**config.mk**
```make
export PLATFORM = asap7
export DESIGN_NAME = mem_access_unit_flat
export DESIGN_NICKNAME = d
export VERILOG_FILES = /design/src/rtl/mem_access_unit_if.sv /design/src/rtl/mem_access_unit.sv /design/src/flat_wrapper.sv
export SDC_FILE = /design/constraint.sdc
export NUM_CORES = 1
export LEC_CHECK = 0
export BUFFER_PORTS_ARGS = -buffer_cell BUFx4_ASAP7_75t_R
export CAP_MARGIN = 0
export CORE_AREA = 1 1 14.6 13.5
export CORNER = BC
export CTS_BUF_LIST = BUFx4_ASAP7_75t_R
export DETAILED_ROUTE_END_ITERATION = 8
export DIE_AREA = 0 0 15.6 14.5
export PLACE_DENSITY = 0.95
export SLEW_MARGIN = 20
export SYNTH_ARGS = -nofsm -noshare
export SYNTH_HDL_FRONTEND = slang
export SYNTH_SLANG_ARGS = --single-unit
```
**constraint.sdc**
```tcl
# times in ps, capacitances in fF
create_clock -name clk -period 345 [get_ports clk]
set_input_delay 86.25 -clock clk [delete_from_list [all_inputs] [get_ports clk]]
set_output_delay 86.25 -clock clk [all_outputs]
set_load 3 [all_outputs]
```
**src/rtl/mem_access_unit_if.sv**
```systemverilog
// rtl/mem_access_unit_if.sv - request/response and data-memory bus bundle for mem_access_unit
//
// Ports (signals):
//   req_valid/req_ready/req_write/req_funct3/req_addr/req_wdata : pipeline request
//   resp_valid/resp_rdata/resp_misaligned                        : one-cycle response
//   mem_address/mem_write_data/mem_read/mem_write/mem_read_data  : data memory bus
// master = the access unit, slave = pipeline + memory side.
interface mem_access_unit_if #(
  parameter int ADDR_WIDTH = 32,
  parameter int DATA_WIDTH = 32
);
  logic                  req_valid;
  logic                  req_ready;
  logic                  req_write;
  logic [2:0]            req_funct3;
  logic [ADDR_WIDTH-1:0] req_addr;
  logic [DATA_WIDTH-1:0] req_wdata;
  logic                  resp_valid;
  logic [DATA_WIDTH-1:0] resp_rdata;
  logic                  resp_misaligned;
  logic [ADDR_WIDTH-1:0] mem_address;
  logic [DATA_WIDTH-1:0] mem_write_data;
  logic                  mem_read;
  logic                  mem_write;
  logic [DATA_WIDTH-1:0] mem_read_data;

  modport master (
    input  req_valid, req_write, req_funct3, req_addr, req_wdata, mem_read_data,
    output req_ready, resp_valid, resp_rdata, resp_misaligned,
           mem_address, mem_write_data, mem_read, mem_write
  );

  modport slave (
    output req_valid, req_write, req_funct3, req_addr, req_wdata, mem_read_data,
    input  req_ready, resp_valid, resp_rdata, resp_misaligned,
           mem_address, mem_write_data, mem_read, mem_write
  );
endinterface

```
**src/rtl/mem_access_unit.sv**
```systemverilog
// rtl/mem_access_unit.sv - MEM-stage load/store unit driving a word-wide data memory
//
// Ports:
//   clk   : clock, all state on rising edge
//   rst_n : asynchronous active-low reset
//   bus   : mem_access_unit_if.master (request, response and memory bus)
module mem_access_unit #(
  parameter int ADDR_WIDTH  = 32,
  parameter int DATA_WIDTH  = 32,
  parameter int WAIT_CYCLES = 1
) (
  input logic               clk,
  input logic               rst_n,
  mem_access_unit_if.master bus
);

  typedef enum logic [1:0] {IDLE, RD, WR, RESP} state_e;

  state_e                state_q, state_d;
  logic [ADDR_WIDTH-1:0] addr_q;
  logic [15:0]           wdata_lo_q;
  logic                  write_q;
  logic [2:0]            funct3_q;
  logic [3:0]            cnt_q;
  logic                  mis_q;
  // Holds the word to write (stores) or the extended load result (loads).
  logic [DATA_WIDTH-1:0] word_q;

  logic                  accept;
  logic                  fault;
  logic [7:0]            lane_b;
  logic [15:0]           lane_h;
  logic                  sx;
  logic [DATA_WIDTH-1:0] load_word;
  logic [DATA_WIDTH-1:0] merged;

  assign accept = (state_q == IDLE) && bus.req_valid;

  always_comb begin
    fault = 1'b0;
    case (bus.req_funct3)
      3'b000:  fault = 1'b0;
      3'b001:  fault = bus.req_addr[0];
      3'b010:  fault = |bus.req_addr[1:0];
      3'b100:  fault = bus.req_write;
      3'b101:  fault = bus.req_write | bus.req_addr[0];
      default: fault = 1'b1;
    endcase
  end

  // Big-endian lane order inside the word: lower address = more significant byte.
  always_comb begin
    lane_b = 8'h00;
    case (addr_q[1:0])
      2'd0: lane_b = bus.mem_read_data[31:24];
      2'd1: lane_b = bus.mem_read_data[23:16];
      2'd2: lane_b = bus.mem_read_data[15:8];
      2'd3: lane_b = bus.mem_read_data[7:0];
      default: lane_b = 8'h00;
    endcase
    lane_h = addr_q[1] ? bus.mem_read_data[15:0] : bus.mem_read_data[31:16];
    sx     = ~funct3_q[2];
    case (funct3_q[1:0])
      2'b00:   load_word = {{24{sx & lane_b[7]}}, lane_b};
      2'b01:   load_word = {{16{sx & lane_h[15]}}, lane_h};
      default: load_word = bus.mem_read_data;
    endcase
  end

  // Only SB and SH pass through RD as stores, so anything not SB is SH.
  always_comb begin
    merged = bus.mem_read_data;
    if (funct3_q[1:0] == 2'b00) begin
      case (addr_q[1:0])
        2'd0: merged[31:24] = wdata_lo_q[7:0];
        2'd1: merged[23:16] = wdata_lo_q[7:0];
        2'd2: merged[15:8]  = wdata_lo_q[7:0];
        2'd3: merged[7:0]   = wdata_lo_q[7:0];
        default: merged = bus.mem_read_data;
      endcase
    end else if (addr_q[1]) begin
      merged[15:0] = wdata_lo_q;
    end else begin
      merged[31:16] = wdata_lo_q;
    end
  end

  always_ff @(posedge clk or negedge rst_n) begin
    if (!rst_n) state_q <= IDLE;
    else        state_q <= state_d;
  end

  always_comb begin
    state_d = state_q;
    case (state_q)
      IDLE: begin
        if (bus.req_valid) begin
          if (fault)                                           state_d = RESP;
          else if (bus.req_write && bus.req_funct3 == 3'b010)  state_d = WR;
          else                                                 state_d = RD;
        end
      end
      RD:      if (cnt_q == 4'd0) state_d = write_q ? WR : RESP;
      WR:      state_d = RESP;
      RESP:    state_d = IDLE;
      default: state_d = IDLE;
    endcase
  end

  always_ff @(posedge clk or negedge rst_n) begin
    if (!rst_n) begin
      addr_q     <= '0;
      wdata_lo_q <= '0;
      write_q    <= 1'b0;
      funct3_q   <= '0;
      cnt_q      <= '0;
      mis_q      <= 1'b0;
      word_q     <= '0;
    end else if (accept) begin
      addr_q     <= bus.req_addr;
      wdata_lo_q <= bus.req_wdata[15:0];
      write_q    <= bus.req_write;
      funct3_q   <= bus.req_funct3;
      cnt_q      <= 4'(WAIT_CYCLES);
      mis_q      <= fault;
      word_q     <= bus.req_wdata;
    end else if (state_q == RD) begin
      if (cnt_q == 4'd0) word_q <= write_q ? merged : load_word;
      else               cnt_q  <= cnt_q - 4'd1;
    end
  end

  always_comb begin
    bus.req_ready       = 1'b0;
    bus.resp_valid      = 1'b0;
    bus.resp_rdata      = '0;
    bus.resp_misaligned = 1'b0;
    bus.mem_address     = '0;
    bus.mem_write_data  = '0;
    bus.mem_read        = 1'b0;
    bus.mem_write       = 1'b0;
    case (state_q)
      IDLE: bus.req_ready = rst_n;
      RD: begin
        bus.mem_read    = 1'b1;
        bus.mem_address = {addr_q[ADDR_WIDTH-1:2], 2'b00};
      end
      WR: begin
        bus.mem_write      = 1'b1;
        bus.mem_address    = {addr_q[ADDR_WIDTH-1:2], 2'b00};
        bus.mem_write_data = word_q;
      end
      RESP: begin
        bus.resp_valid      = 1'b1;
        bus.resp_misaligned = mis_q;
        bus.resp_rdata      = (write_q || mis_q) ? '0 : word_q;
      end
      default: bus.req_ready = 1'b0;
    endcase
  end

endmodule

```
**src/flat_wrapper.sv**
```systemverilog
// flat-port wrapper written by rule: the top's interface ports become plain ports
module mem_access_unit_flat 
#(
  parameter int ADDR_WIDTH  = 32,
  parameter int DATA_WIDTH  = 32,
  parameter int WAIT_CYCLES = 1
)
  (clk, rst_n, bus_req_valid, bus_req_write, bus_req_funct3, bus_req_addr, bus_req_wdata, bus_mem_read_data, bus_req_ready, bus_resp_valid, bus_resp_rdata, bus_resp_misaligned, bus_mem_address, bus_mem_write_data, bus_mem_read, bus_mem_write);
  mem_access_unit_if #(.ADDR_WIDTH(ADDR_WIDTH), .DATA_WIDTH(DATA_WIDTH)) bus_i ();
  input logic clk;
  input logic rst_n;
  input wire logic [$bits(bus_i.req_valid)-1:0] bus_req_valid;
  input wire logic [$bits(bus_i.req_write)-1:0] bus_req_write;
  input wire logic [$bits(bus_i.req_funct3)-1:0] bus_req_funct3;
  input wire logic [$bits(bus_i.req_addr)-1:0] bus_req_addr;
  input wire logic [$bits(bus_i.req_wdata)-1:0] bus_req_wdata;
  input wire logic [$bits(bus_i.mem_read_data)-1:0] bus_mem_read_data;
  output wire logic [$bits(bus_i.req_ready)-1:0] bus_req_ready;
  output wire logic [$bits(bus_i.resp_valid)-1:0] bus_resp_valid;
  output wire logic [$bits(bus_i.resp_rdata)-1:0] bus_resp_rdata;
  output wire logic [$bits(bus_i.resp_misaligned)-1:0] bus_resp_misaligned;
  output wire logic [$bits(bus_i.mem_address)-1:0] bus_mem_address;
  output wire logic [$bits(bus_i.mem_write_data)-1:0] bus_mem_write_data;
  output wire logic [$bits(bus_i.mem_read)-1:0] bus_mem_read;
  output wire logic [$bits(bus_i.mem_write)-1:0] bus_mem_write;
  assign bus_i.req_valid = bus_req_valid;
  assign bus_i.req_write = bus_req_write;
  assign bus_i.req_funct3 = bus_req_funct3;
  assign bus_i.req_addr = bus_req_addr;
  assign bus_i.req_wdata = bus_req_wdata;
  assign bus_i.mem_read_data = bus_mem_read_data;
  assign bus_req_ready = bus_i.req_ready;
  assign bus_resp_valid = bus_i.resp_valid;
  assign bus_resp_rdata = bus_i.resp_rdata;
  assign bus_resp_misaligned = bus_i.resp_misaligned;
  assign bus_mem_address = bus_i.mem_address;
  assign bus_mem_write_data = bus_i.mem_write_data;
  assign bus_mem_read = bus_i.mem_read;
  assign bus_mem_write = bus_i.mem_write;
  mem_access_unit #(.ADDR_WIDTH(ADDR_WIDTH), .DATA_WIDTH(DATA_WIDTH), .WAIT_CYCLES(WAIT_CYCLES)) u_core (.clk(clk), .rst_n(rst_n), .bus(bus_i));
endmodule
```
## Word level (Yosys, flattened, before mapping)

Index checks and enable logic that the tools add are counted.

- Add/sub/neg operators: 1
- Multiply operators: 0
- Div/mod/pow operators: 0
- Order comparisons: 0
- Eq/ne operators: 14
- Shifts and indexed selects: 0
- Mux-type cells: 33
- Bitwise operators: 4
- Reduce and logical (&&, ||, !) cells: 15

Operators with widths:

| kind | number |
|---|---|
| 32-bit 2-to-1 mux | 9 |
| 32-bit one-hot mux with 2 select lines | 1 |
| 16-bit 2-to-1 mux | 3 |
| 8-bit 2-to-1 mux | 4 |
| 8-bit one-hot mux with 4 select lines | 1 |
| 4-bit 2-to-1 mux | 3 |
| 2-bit equality test (second input constant) | 4 |
| 2-bit 2-to-1 mux | 4 |
| 2-bit one-hot mux with 4 select lines | 1 |
| 2-bit by 1-bit equality test with 1-bit output (second input constant) | 3 |
| 3-bit equality test (second input constant) | 2 |
| 2-bit logical NOT | 3 |
| 1-bit 2-to-1 mux | 6 |
| 2-bit AND reduction | 3 |
| 1-bit one-hot mux with 5 select lines | 1 |
| 4-bit logical NOT | 1 |
| 2-bit by 1-bit != test with 1-bit output (second input constant) | 2 |
| 2-bit nonzero test | 2 |
| 2-bit OR reduction | 2 |
| 4-bit by 1-bit subtractor with 4-bit output (second input constant) | 1 |
| 3-bit by 1-bit equality test with 1-bit output (second input constant) | 1 |
| 3-bit by 2-bit equality test with 1-bit output (second input constant) | 1 |
| 3-bit logical NOT | 1 |
| 1-bit bitwise AND | 2 |
| other kinds (5) | 6 |

- Register bits after elaboration: 91
- Bits in latches: 0
- Bits in writable memories: 0
- Memory bits (read-only): 0
- Input bits: 103
- Output and inout port bits: 101
- Word-level logic and storage cells: 75
- Memories kept: 0

## Depth between registers and ports, before layout

Gate-level depths: netlist of the first run.

- Depth after elaboration: 8
- Gate-level depth with buffers: 8
- Mapped depth without buffers: 6

## Worst setup path after synthesis of the first run

OpenSTA, ideal clock, no wires.

- Kind: register to output
- From: register u_core.state_q[1]
- To: output bus_mem_write_data[14]
- Data arrival time: 172.4 ps
- Data required time: 258.8 ps
- Path slack: 86.4 ps
- Stages on the path, launching flop included: 7
- Buffers on the path: 3
- Cells stage by stage: DFFASRHQNx1 -> BUFx3 -> INVx1 -> NAND2x1 -> BUFx2 -> BUFx2 -> NOR2x1

- Cells in the longest elaborated chain, start to end: 2

Ends and longest elaborated chain:

| what | RTL line | RTL |
|---|---|---|
| start, declared | mem_access_unit.sv:19 | `state_e state_q, state_d;` |
| start signal, assigned | mem_access_unit.sv:90 | `else state_q <= state_d;` |
| 2-bit equality test | mem_access_unit.sv:142 | `case (state_q)` |
| 32-bit 2-to-1 mux | mem_access_unit.sv:142 |  |
| end, declared | flat_wrapper.sv:23 | `output wire logic [$bits(bus_i.mem_write_data)-1:0] bus_mem_write_data;` |

No other way between the ends.

## Worst setup path after layout of the first run

- From: register u_core.state_q[0]
- To: output bus_resp_rdata[13]

- Cells in the longest elaborated chain, start to end: 2

Ends and longest elaborated chain:

| what | RTL line | RTL |
|---|---|---|
| 2-bit equality test | mem_access_unit.sv:142 |  |
| 32-bit 2-to-1 mux | mem_access_unit.sv:142 |  |
| end, declared | flat_wrapper.sv:20 | `output wire logic [$bits(bus_i.resp_rdata)-1:0] bus_resp_rdata;` |

No other way between the ends.

==> impl_metrics.yaml, run 1 <==
placement:
  dpl.hpwl_mm: 1.97
  placed_cells: 1093
  place_ws_ps: 54.0
  port-buffer-count: 201
  place_congestion: 0.614
setup_path:
  critical_path_class: "flop to primary output"
  slowest_stage: "DFFASRHQNx1"
  crit_chain: "BUFx6f > OR4x1 > BUFx4 > NOR2x1 > BUFx4"
  crit_top_cell: "BUFx4"
  critical_path_required_ps: 259
  startpoint_type: "flop"
  cp_max_fo: 25
  cpPeakStageDelay_ps: 50
  arrival_ps: 250
  endpoint_kind: "primary output"
synth:
  synth_ff_type: "DFFASRHQNx1"
  synth_area_um2: 97.7
  yosysSeqAreaShare: 0.353
  async_reset_ff_frac: 1.00
  synth.distinct_cells: 39
  yosys_warnings: 1
  synthCells: 754
  syn_avg_cell_area_um2: 0.130
  ys_ff_latch: 91
routing:
  drc_errors: 0
  final_antenna_net_count: 0
  routed_via_density: 7.71
  vias: 8572
  drt_first_pass_iters: 4
  wl_mm: 2.59
  first_iter_violations: 354
  wl_per_cell_um: 2.33
clock_tree:
  clk_latency_ps: 51
  cts.sinks: 91
  tritoncts: "done"
  h-tree-depth: 3
  cts_max_path_buffers: 2
  root_buffer: "BUFx4"
  cts.reportedPaths.clkPinSlew_ps: 23
  numCtsBuffers: 9
floorplanning:
  initial_utilization: 0.581
  die_h_um: 14.5
  design.core.area_um2: 168
  top_level_ports: 204
  die_x_um: 15.6
  dieArea_um2: 226
  rows: 46
timing:
  max_freq_ghz: 2.97
  worst_slack_ps: 8.86
  tns_ps: 0
  tightestPinTransition_ps: 217
  skew_ps: 3.56
  finalMaxSlewViolations: 0
  rsz0062_at_grt: "no"
  period_share: 0.974
  hold_viol_final: 0
  setup_viol: 0
  relSlewSlack: 0.321
  layout_min_cycle_time_ps: 336
job:
  maxCapViolCount: 0
power:
  p_per_area_nw_per_um2: 27300
  vdd_drop_max_mv: 7.90
  total_power_uw: 3410
  p_leak_uw: 0.0629
final_layout:
  final_util: 0.741
  nets: 1118
  area_growth_pct: 27.7
  n_antenna_cell: 0
  final_cell_count_no_fill: 1112
  layout-drive-gt1-share: 0.350
grt:
  grt_overflow_total: 0
  grt_pass1_wl_mm: 3.96
  m4_usage: 0.0334
  grt_max_degree: 67
  m3_usage: 0.269
  grt_use_m2: 0.322
  busiest_layer: "M2"
  grt_use_total: 0.137
  grt_pass1_vias: 7612
outcome:
  status: "complete, no violations"
hold_path:
  hp-class: "input port to async pin"
==> per-stage QoR <==
| stage | area (µm²) | hold slack [ps] |
|---|---|---|
| 6_report | 125 | 38.9 |
| 5_1_grt | 125 | 38.4 |
| 4_1_cts | 125 | 39.5 |
| 3_5_place_dp | 122 | 45.7 |
| 3_3_place_gp | 122 | 44.6 |
| 2_1_floorplan | 102 | 42.2 |
==> routing by layer <==
layer  vias to the layer above  wire length (µm)
M1                        3090                 -
M2                        4430               813
M3                         903              1230
M4                         149               394
M5                           0               144
M6                           0                 0
M7                           -                 0
==> repair_timing <==
item,4_1_cts,5_1_grt
hold buffers,0,0
gates cloned,0,0
setup endpoints to repair,12,26
setup buffers,3,0
resized for setup,0,4
==> final cells by class <==
type / instances / area (µm²)
clock buffers: 9 / 0.919
clock inverters: 7 / 1.84
fillers: 834 / 43.6
inverters: 64 / 2.81
multi-input cells: 529 / 55.0
flip-flops and latches: 91 / 34.5
well taps: 92 / 2.68
tie cells: 93 / 4.07
repair buffers: 227 / 23.0
==> path summary, 6_finish.rpt <==
check | start | to | slack (ps) | depth (start not counted)
worst max-delay path | u_core.state_q[0] | bus_resp_rdata[13] | 9 | 5
worst min-delay path | rst_n | u_core.word_q[1] | 39 | 1
worst max register to register | u_core.addr_q[1] | u_core.word_q[27] | 61 | 5
worst min register to register | u_core.cnt_q[3] | u_core.cnt_q[3] | 48 | 2
max in group asynchronous | rst_n | u_core.word_q[17] | 196 | 2
min in group clk | u_core.cnt_q[3] | u_core.cnt_q[3] | 48 | 2
==> logic make-up (layout without fill, tap and decap cells) <==
group / after synthesis / in the layout / share of synthesized area
AOI/OAI and AO/OA: 271 / 271 / 0.325
and+or+nand+nor: 257 / 257 / 0.235
buffers and inverters: 132 / 307 / 0.0846
DFF: 91 / 91 / 0.353
other: 2 / 93 / 0.000895
xor gates and xnor gates: 1 / 1 / 0.00164
==> worst max-delay path, delay by kind of cell (launching register included) <==
kind,cells,cell delay [ps]
buffers and inverters,3,77
flip-flops,1,50
AND/OR/NAND/NOR,2,46
==> power by group <==
part	total [µW]	leakage (µW)	switching, µW	internal (µW)
Combinational	2240	0.0509	1160	1080
Clock	249	0.00133	166	82.8
Sequential	919	0.0106	236	682
==> state kept, by name, summed over array words and instances, names as in the netlist <==
name / count
u_core.wdata_lo_q: 16
u_core.state_q: 2
u_core.funct3_q: 3
u_core.mis_q: 1
u_core.addr_q: 32
u_core.cnt_q: 4
u_core.word_q: 32
u_core.write_q: 1
==> cells in the final DEF, fill, tap and decap left out, types with 2 or more instances in the layout <==
cell type,count
BUFx4,211
NOR2x1,142
AO21x1,100
DFFASRHQNx1,91
TIEHIx1,91
INVx1,63
OA21x2,43
NAND2x1,34
AND3x1,23
AND2x2,23
BUFx3,22
OA211x2,17
OR3x1,16
AOI22x1,16
AO222x2,16
AO221x1,15
AO32x1,14
AOI211x1,14
OAI21x1,14
AND4x1,11
OA33x2,6
AOI221x1,5
AOI21x1,5
CKINVDCx5p33,3
BUFx6f,3
OR4x1,2
NAND3x1,2
AO31x2,2
TIELOx1,2
CKINVDCx6p67,2
==> synthesized netlist by cell type (2+ instances only) <==
| cell | n | area [µm²] |
|---|---|---|
| INVx1 | 63 | 2.76 |
| OA21x2 | 43 | 4.39 |
| AOI211x1 | 14 | 2.45 |
| NAND3x1 | 2 | 0.321 |
| OR3x1 | 16 | 1.40 |
| AND3x1 | 24 | 2.10 |
| OA211x2 | 17 | 1.98 |
| AOI21x1 | 5 | 0.583 |
| AND2x2 | 23 | 2.01 |
| BUFx2 | 57 | 4.16 |
| AOI22x1 | 16 | 2.33 |
| BUFx3 | 4 | 0.350 |
| DFFASRHQNx1 | 91 | 34.5 |
| OR4x1 | 2 | 0.204 |
| AO222x2 | 16 | 2.80 |
| AOI221x1 | 5 | 1.02 |
| NAND2x1 | 34 | 2.97 |
| BUFx6f | 5 | 0.729 |
| AO32x1 | 14 | 1.63 |
| OAI21x1 | 14 | 1.63 |
| AND4x1 | 11 | 1.12 |
| OA33x2 | 6 | 0.875 |
| NOR2x1 | 142 | 12.4 |
| AO221x1 | 15 | 2.19 |
| AO31x2 | 2 | 0.467 |
| AO21x1 | 100 | 8.75 |
Note: power is estimated with default switching activity, not from simulation.
==> run 2: changes to the inputs <==
--- a/config.mk
+++ b/config.mk
@@ -7,11 +7,11 @@
 export LEC_CHECK = 0
 export BUFFER_PORTS_ARGS = -buffer_cell BUFx4_ASAP7_75t_R
 export CAP_MARGIN = 0
-export CORE_AREA = 1 1 14.6 13.5
+export CORE_AREA = 1 1 10.2 19.4
 export CORNER = BC
 export CTS_BUF_LIST = BUFx4_ASAP7_75t_R
 export DETAILED_ROUTE_END_ITERATION = 8
-export DIE_AREA = 0 0 15.6 14.5
+export DIE_AREA = 0 0 11.2 20.4
 export PLACE_DENSITY = 0.95
 export SLEW_MARGIN = 20
 export SYNTH_ARGS = -nofsm -noshare
==> run 2 against run 1 <==
Compared with the run above:
- the run now ends with setup timing unresolved
- utilization up 1.9 points
- worst setup slack worse by 15 ps
- wire length up 3.2%
- non-clock buffer count unchanged
==> impl_metrics.yaml, run 2 (same netlist as run 1, synthesis figures left out) <==
final_layout:
  area_growth_pct: 28.4
  n_antenna_cell: 0
  final_util: 0.760
  fill_cells: 801
  top_regs: "u_core.addr_q (32), u_core.word_q (32), u_core.wdata_lo_q (16)"
  final_cell_mix: "BUFx4 (211), NOR2x1 (136), AO21x1 (100), DFFASRHQNx1 (91), TIEHIx1 (91)"
  nets: 1118
  layout_commonest_cell: "BUFx4"
  design_area_um2: 125
  layout-drive-gt1-share: 0.357
grt:
  grt_use_total: 0.141
  grt_pass1_wl_mm: 4.05
  grt_max_degree: 70
  grt_overflow_total: 0
  grt_pass1_vias: 7857
setup_path:
  startpoint_type: "flop"
  crit_top_cell: "BUFx6f"
  reg2reg_depth: 6
  crit_buf_inv: 5
  cpPeakStageDelay_ps: 45
  endpoint_kind: "primary output"
  critical_path_required_ps: 259
  arrival_ps: 265
  crit_cells: 8
  cp_max_fo: 30
  critical_path_class: "flop to primary output"
  slowest_stage: "DFFASRHQNx1"
  path_delay_family: "buffers and inverters"
  crit_chain: "BUFx6f > INVx1 > BUFx6f > NAND2x2 > AND2x2 > BUFx10 > NOR2x2 > BUFx4"
clock_tree:
  cts_max_path_buffers: 2
  root_buffer: "BUFx4"
  clk_latency_ps: 51
  cts.reportedPaths.clkPinSlew_ps: 22
  cts_hold_buf: 0
  h-tree-depth: 3
  numCtsBuffers: 9
  tritoncts: "done"
  cts.sinks: 91
job:
  maxCapViolCount: 0
floorplanning:
  rows: 67
  die_h_um: 20.4
  initial_utilization: 0.592
  die_x_um: 11.2
  dieArea_um2: 228
  design.core.area_um2: 165
  top_level_ports: 204
timing:
  tightestPinTransition_ps: 197
  skew_ps: 4.90
  max_freq_ghz: 2.85
  finalMaxSlewViolations: 0
  worst_slack_ps: -5.75
  hold_viol_final: 0
  layout_min_cycle_time_ps: 351
  period_share: 1.02
  setup_viol: 9
  relSlewSlack: 0.385
outcome:
  status: "complete, but fails checks"
  violations: "setup timing"
routing:
  wl_per_cell_um: 2.31
  drt_first_pass_iters: 4
  routed-wl-m4_um: 312
  routed_via_density: 7.47
  first_iter_violations: 219
  drc_errors: 0
  wl_m2_um: 660
  wl_mm: 2.67
  vias: 8617
  final_antenna_net_count: 0
  m3WireLength_mm: 1.42
placement:
  dpl.hpwl_mm: 2.12
  place_congestion: 0.629
  place_area_um2: 123
  port-buffer-count: 201
power:
  vdd_drop_max_mv: 9.28
  p_per_area_nw_per_um2: 27100
  p_leak_uw: 0.0630
hold_path:
  hp-class: "input port to async pin"
## run 2: power breakdown
part / internal (µW) / switching [µW]
Clock: 79.7 / 143
Sequential: 683 / 240
Combinational: 1100 / 1160
## run 2: worst reg2reg max path, delay by kind of cell (launching register included)
kind,cells,stage delay [ps]
AO/OA/AOI/OAI,2,108
buffers and inverters,3,72
flip-flops,1,55
AND/OR/NAND/NOR,1,40
## run 2: worst paths after layout
path,from,end,slack [ps]
setup / recovery,u_core.state_q[1],bus_mem_address[15],-6
hold / removal,rst_n,u_core.word_q[7],38
setup reg to reg,u_core.state_q[0],u_core.word_q[8],65
hold reg to reg,u_core.cnt_q[3],u_core.cnt_q[3],45
max in group asynchronous,rst_n,u_core.addr_q[12],199
min in group clk,u_core.cnt_q[3],u_core.cnt_q[3],45
## run 2: repair_timing
action | 4_1_cts | 5_1_grt
setup buffers | 0 | 3
setup endpoints to repair | 0 | 30
gates resized for setup | 0 | 13
## run 2: final cells by class
| class | instances | area (µm²) | area share |
|---|---|---|---|
| Clock buffer | 10 | 1.02 | 0.00813 |
| Clock inverter | 6 | 0.700 | 0.00558 |
| Timing Repair Buffer | 227 | 23.1 | 0.184 |
| Tap cell | 134 | 3.91 | 0.0311 |
| Multi-Input combinational cell | 529 | 55.4 | 0.442 |
| Sequential cell | 91 | 34.5 | 0.275 |
| Tie cell | 93 | 4.07 | 0.0324 |
| Inverter | 64 | 2.81 | 0.0224 |
## run 2: per-stage QoR
stage	total power, µW	TNS [ps]	instances	hold WS (ps)	setup WS (ps)
final	3400	-13.2	1154	37.9	-5.75
after detailed placement	3120	0	1135	44.7	59.5
after global placement	3090	0	1135	44.7	64.5
after floorplan	2670	0	845	42.2	86.4
after CTS	3340	0	1151	40.9	1.38
after global routing	3500	-65.7	1154	36.6	-8.72
## run 2: routing by layer
metal / part of all wire / GRT usage / up-vias
M7: 0 / 0 / -
M6: 0.00037 / 0 / 0
M5: 0.10 / 0.0886 / 5
M4: 0.12 / 0.0341 / 229
M3: 0.53 / 0.313 / 862
M2: 0.25 / 0.251 / 4431
M1: - / - / 3090
==> run 3: changes to the inputs <==
--- a/config.mk
+++ b/config.mk
@@ -6,12 +6,12 @@
 export NUM_CORES = 1
 export LEC_CHECK = 0
 export BUFFER_PORTS_ARGS = -buffer_cell BUFx4_ASAP7_75t_R
-export CAP_MARGIN = 0
-export CORE_AREA = 1 1 10.2 19.4
+export CAP_MARGIN = 5
+export CORE_AREA = 0.5 0.5 9.7 18.9
 export CORNER = BC
 export CTS_BUF_LIST = BUFx4_ASAP7_75t_R
 export DETAILED_ROUTE_END_ITERATION = 8
-export DIE_AREA = 0 0 11.2 20.4
+export DIE_AREA = 0 0 10.2 19.4
 export PLACE_DENSITY = 0.95
 export SLEW_MARGIN = 20
 export SYNTH_ARGS = -nofsm -noshare
==> run 3 against run 2 <==
Compared with the run above:
- the flow now finishes without violations
- critical endpoint is now bus_resp_rdata[19]
- maximum frequency rose by 4.5%
- first-iteration DRC count is 41% higher
- largest cell class unchanged
- via count is 2.2% lower
- worst hold slack gained 6.2 ps
- clock power fell by 3%
==> impl_metrics.yaml, run 3 (same netlist as run 1, synthesis figures left out) <==
setup_path:
  slowest_stage: "DFFASRHQNx1"
  arrival_ps: 250
  endpoint_kind: "primary output"
  critical_path_required_ps: 259
  cpPeakStageDelay_ps: 70
  crit_chain: "OR4x2 > BUFx6f > NOR2x1 > BUFx4"
  critical_path_class: "flop to primary output"
  cp_max_fo: 16
  startpoint_type: "flop"
routing:
  m3WireLength_mm: 1.26
  wl_mm: 2.43
  routed_via_density: 7.32
  vias: 8428
  routed-wl-m4_um: 374
  first_iter_violations: 309
  wl_m2_um: 681
  wl_per_cell_um: 2.11
  drc_errors: 0
  drt_first_pass_iters: 5
  final_antenna_net_count: 0
clock_tree:
  h-tree-depth: 3
  cts_max_path_buffers: 2
  tritoncts: "done"
  clk_latency_ps: 51
  numCtsBuffers: 9
  cts.reportedPaths.clkPinSlew_ps: 22
  root_buffer: "BUFx4"
  cts.sinks: 91
floorplanning:
  rows: 68
  design.core.area_um2: 168
  initial_utilization: 0.583
  die_x_um: 10.2
  die_h_um: 19.4
  dieArea_um2: 198
  top_level_ports: 204
placement:
  port-buffer-count: 201
  place_congestion: 0.596
  dpl.hpwl_mm: 1.86
power:
  p_leak_uw: 0.0626
  total_power_uw: 3340
  p_per_area_nw_per_um2: 26800
  vdd_drop_max_mv: 8.08
timing:
  setup_viol: 0
  finalMaxSlewViolations: 0
  max_freq_ghz: 2.98
  period_share: 0.973
  tns_ps: 0
  relSlewSlack: 0.381
  skew_ps: 4.70
  rsz0062_at_grt: "no"
  hold_viol_final: 0
  tightestPinTransition_ps: 198
  layout_min_cycle_time_ps: 336
final_layout:
  n_antenna_cell: 0
  nets: 1113
  top_regs: "u_core.addr_q (32), u_core.word_q (32), u_core.wdata_lo_q (16)"
  layout_commonest_cell: "BUFx4"
  layout-drive-gt1-share: 0.348
  fill_cells: 824
  area_growth_pct: 27.6
  final_cell_mix: "BUFx4 (210), NOR2x1 (142), AO21x1 (100), DFFASRHQNx1 (91), TIEHIx1 (91)"
grt:
  grt_overflow_total: 0
  grt_pass1_vias: 7730
  grt_pass1_wl_mm: 3.80
  grt_max_degree: 92
  grt_use_total: 0.151
job:
  maxCapViolCount: 0
outcome:
  status: "complete, no violations"
hold_path:
  hp-class: "flop to flop"
-- run 3: cell types whose count changed in the layout (fill, tap and decap cells not counted), moves of 2 or more --
cell / before / now
BUFx3: 22 / 17
NOR2x1: 136 / 142
INVx3: 0 / 2
NOR2x2: 7 / 1
-- run 3: critical path: cells and delay by family (launching register included) --
| family | cells | cell delay (ps) |
|---|---|---|
| buffers and inverters | 2 | 50 |
| DFF | 1 | 70 |
| and+or+nand+nor | 2 | 73 |
-- run 3: power breakdown --
group | switching (µW) | total [µW] | internal (µW) | leakage [µW]
Clock | 144 | 217 | 73.5 | 0.00106
Sequential | 237 | 920 | 683 | 0.0106
Combinational | 1140 | 2210 | 1070 | 0.0509
Total | 1520 | 3340 | 1830 | 0.0626
-- run 3: layout make-up --
cell class	count	area, µm²	share of cell area
multi-input combinational	529	55.1	0.442
sequential	91	34.5	0.277
timing repair buffer	222	22.6	0.181
tie	93	4.07	0.0326
tap	136	3.97	0.0318
inverter	64	2.81	0.0226
clock buffer	9	0.919	0.00737
clock inverter	7	0.744	0.00596
-- run 3: repair_timing --
item	4_1_cts	5_1_grt
setup endpoints to repair	54	0
resized for setup	2	0
hold buffers	0	0
hold endpoints to repair	0	0
setup buffers	0	0
-- run 3: path summary, 6_finish.rpt --
path                                    start            endpoint  slack, ps  cells after the start
max                         u_core.state_q[1]  bus_resp_rdata[19]          9                      4
min                           u_core.cnt_q[3]     u_core.cnt_q[3]         44                      2
max reg2reg                u_core.funct3_q[1]    u_core.word_q[6]         75                      5
min reg2reg                   u_core.cnt_q[3]     u_core.cnt_q[3]         44                      2
max in group asynchronous               rst_n   u_core.addr_q[24]        225                      2
min in group asynchronous               rst_n   u_core.word_q[20]         54                      2
-- run 3: stage by stage --
stage / hold WS (ps) / std cells / worst slack, ps / instance area, µm² / util
2_1_floorplan: 42.2 / 845 / 86.4 / 102 / -
3_3_place_gp: 43.9 / 1135 / 50.9 / 123 / 0.734
3_5_place_dp: 44.3 / 1135 / 43.3 / 123 / 0.734
5_1_grt: 46.2 / 1151 / 3.16 / 125 / 0.744
4_1_cts: 44.6 / 1151 / 10.6 / 125 / 0.744
6_report: 44.1 / 1151 / 9.21 / 125 / 0.744
-- run 3: routing by layer --
| layer | track usage | share of wire | vias up |
|---|---|---|---|
| M1 | - | - | 3080 |
| M2 | 0.332 | 0.28 | 4330 |
| M3 | 0.322 | 0.52 | 852 |
| M4 | 0.0324 | 0.15 | 166 |
| M5 | 0.0491 | 0.049 | 0 |
| M6 | 0 | 0 | 0 |
| M7 | 0 | 0 | - |
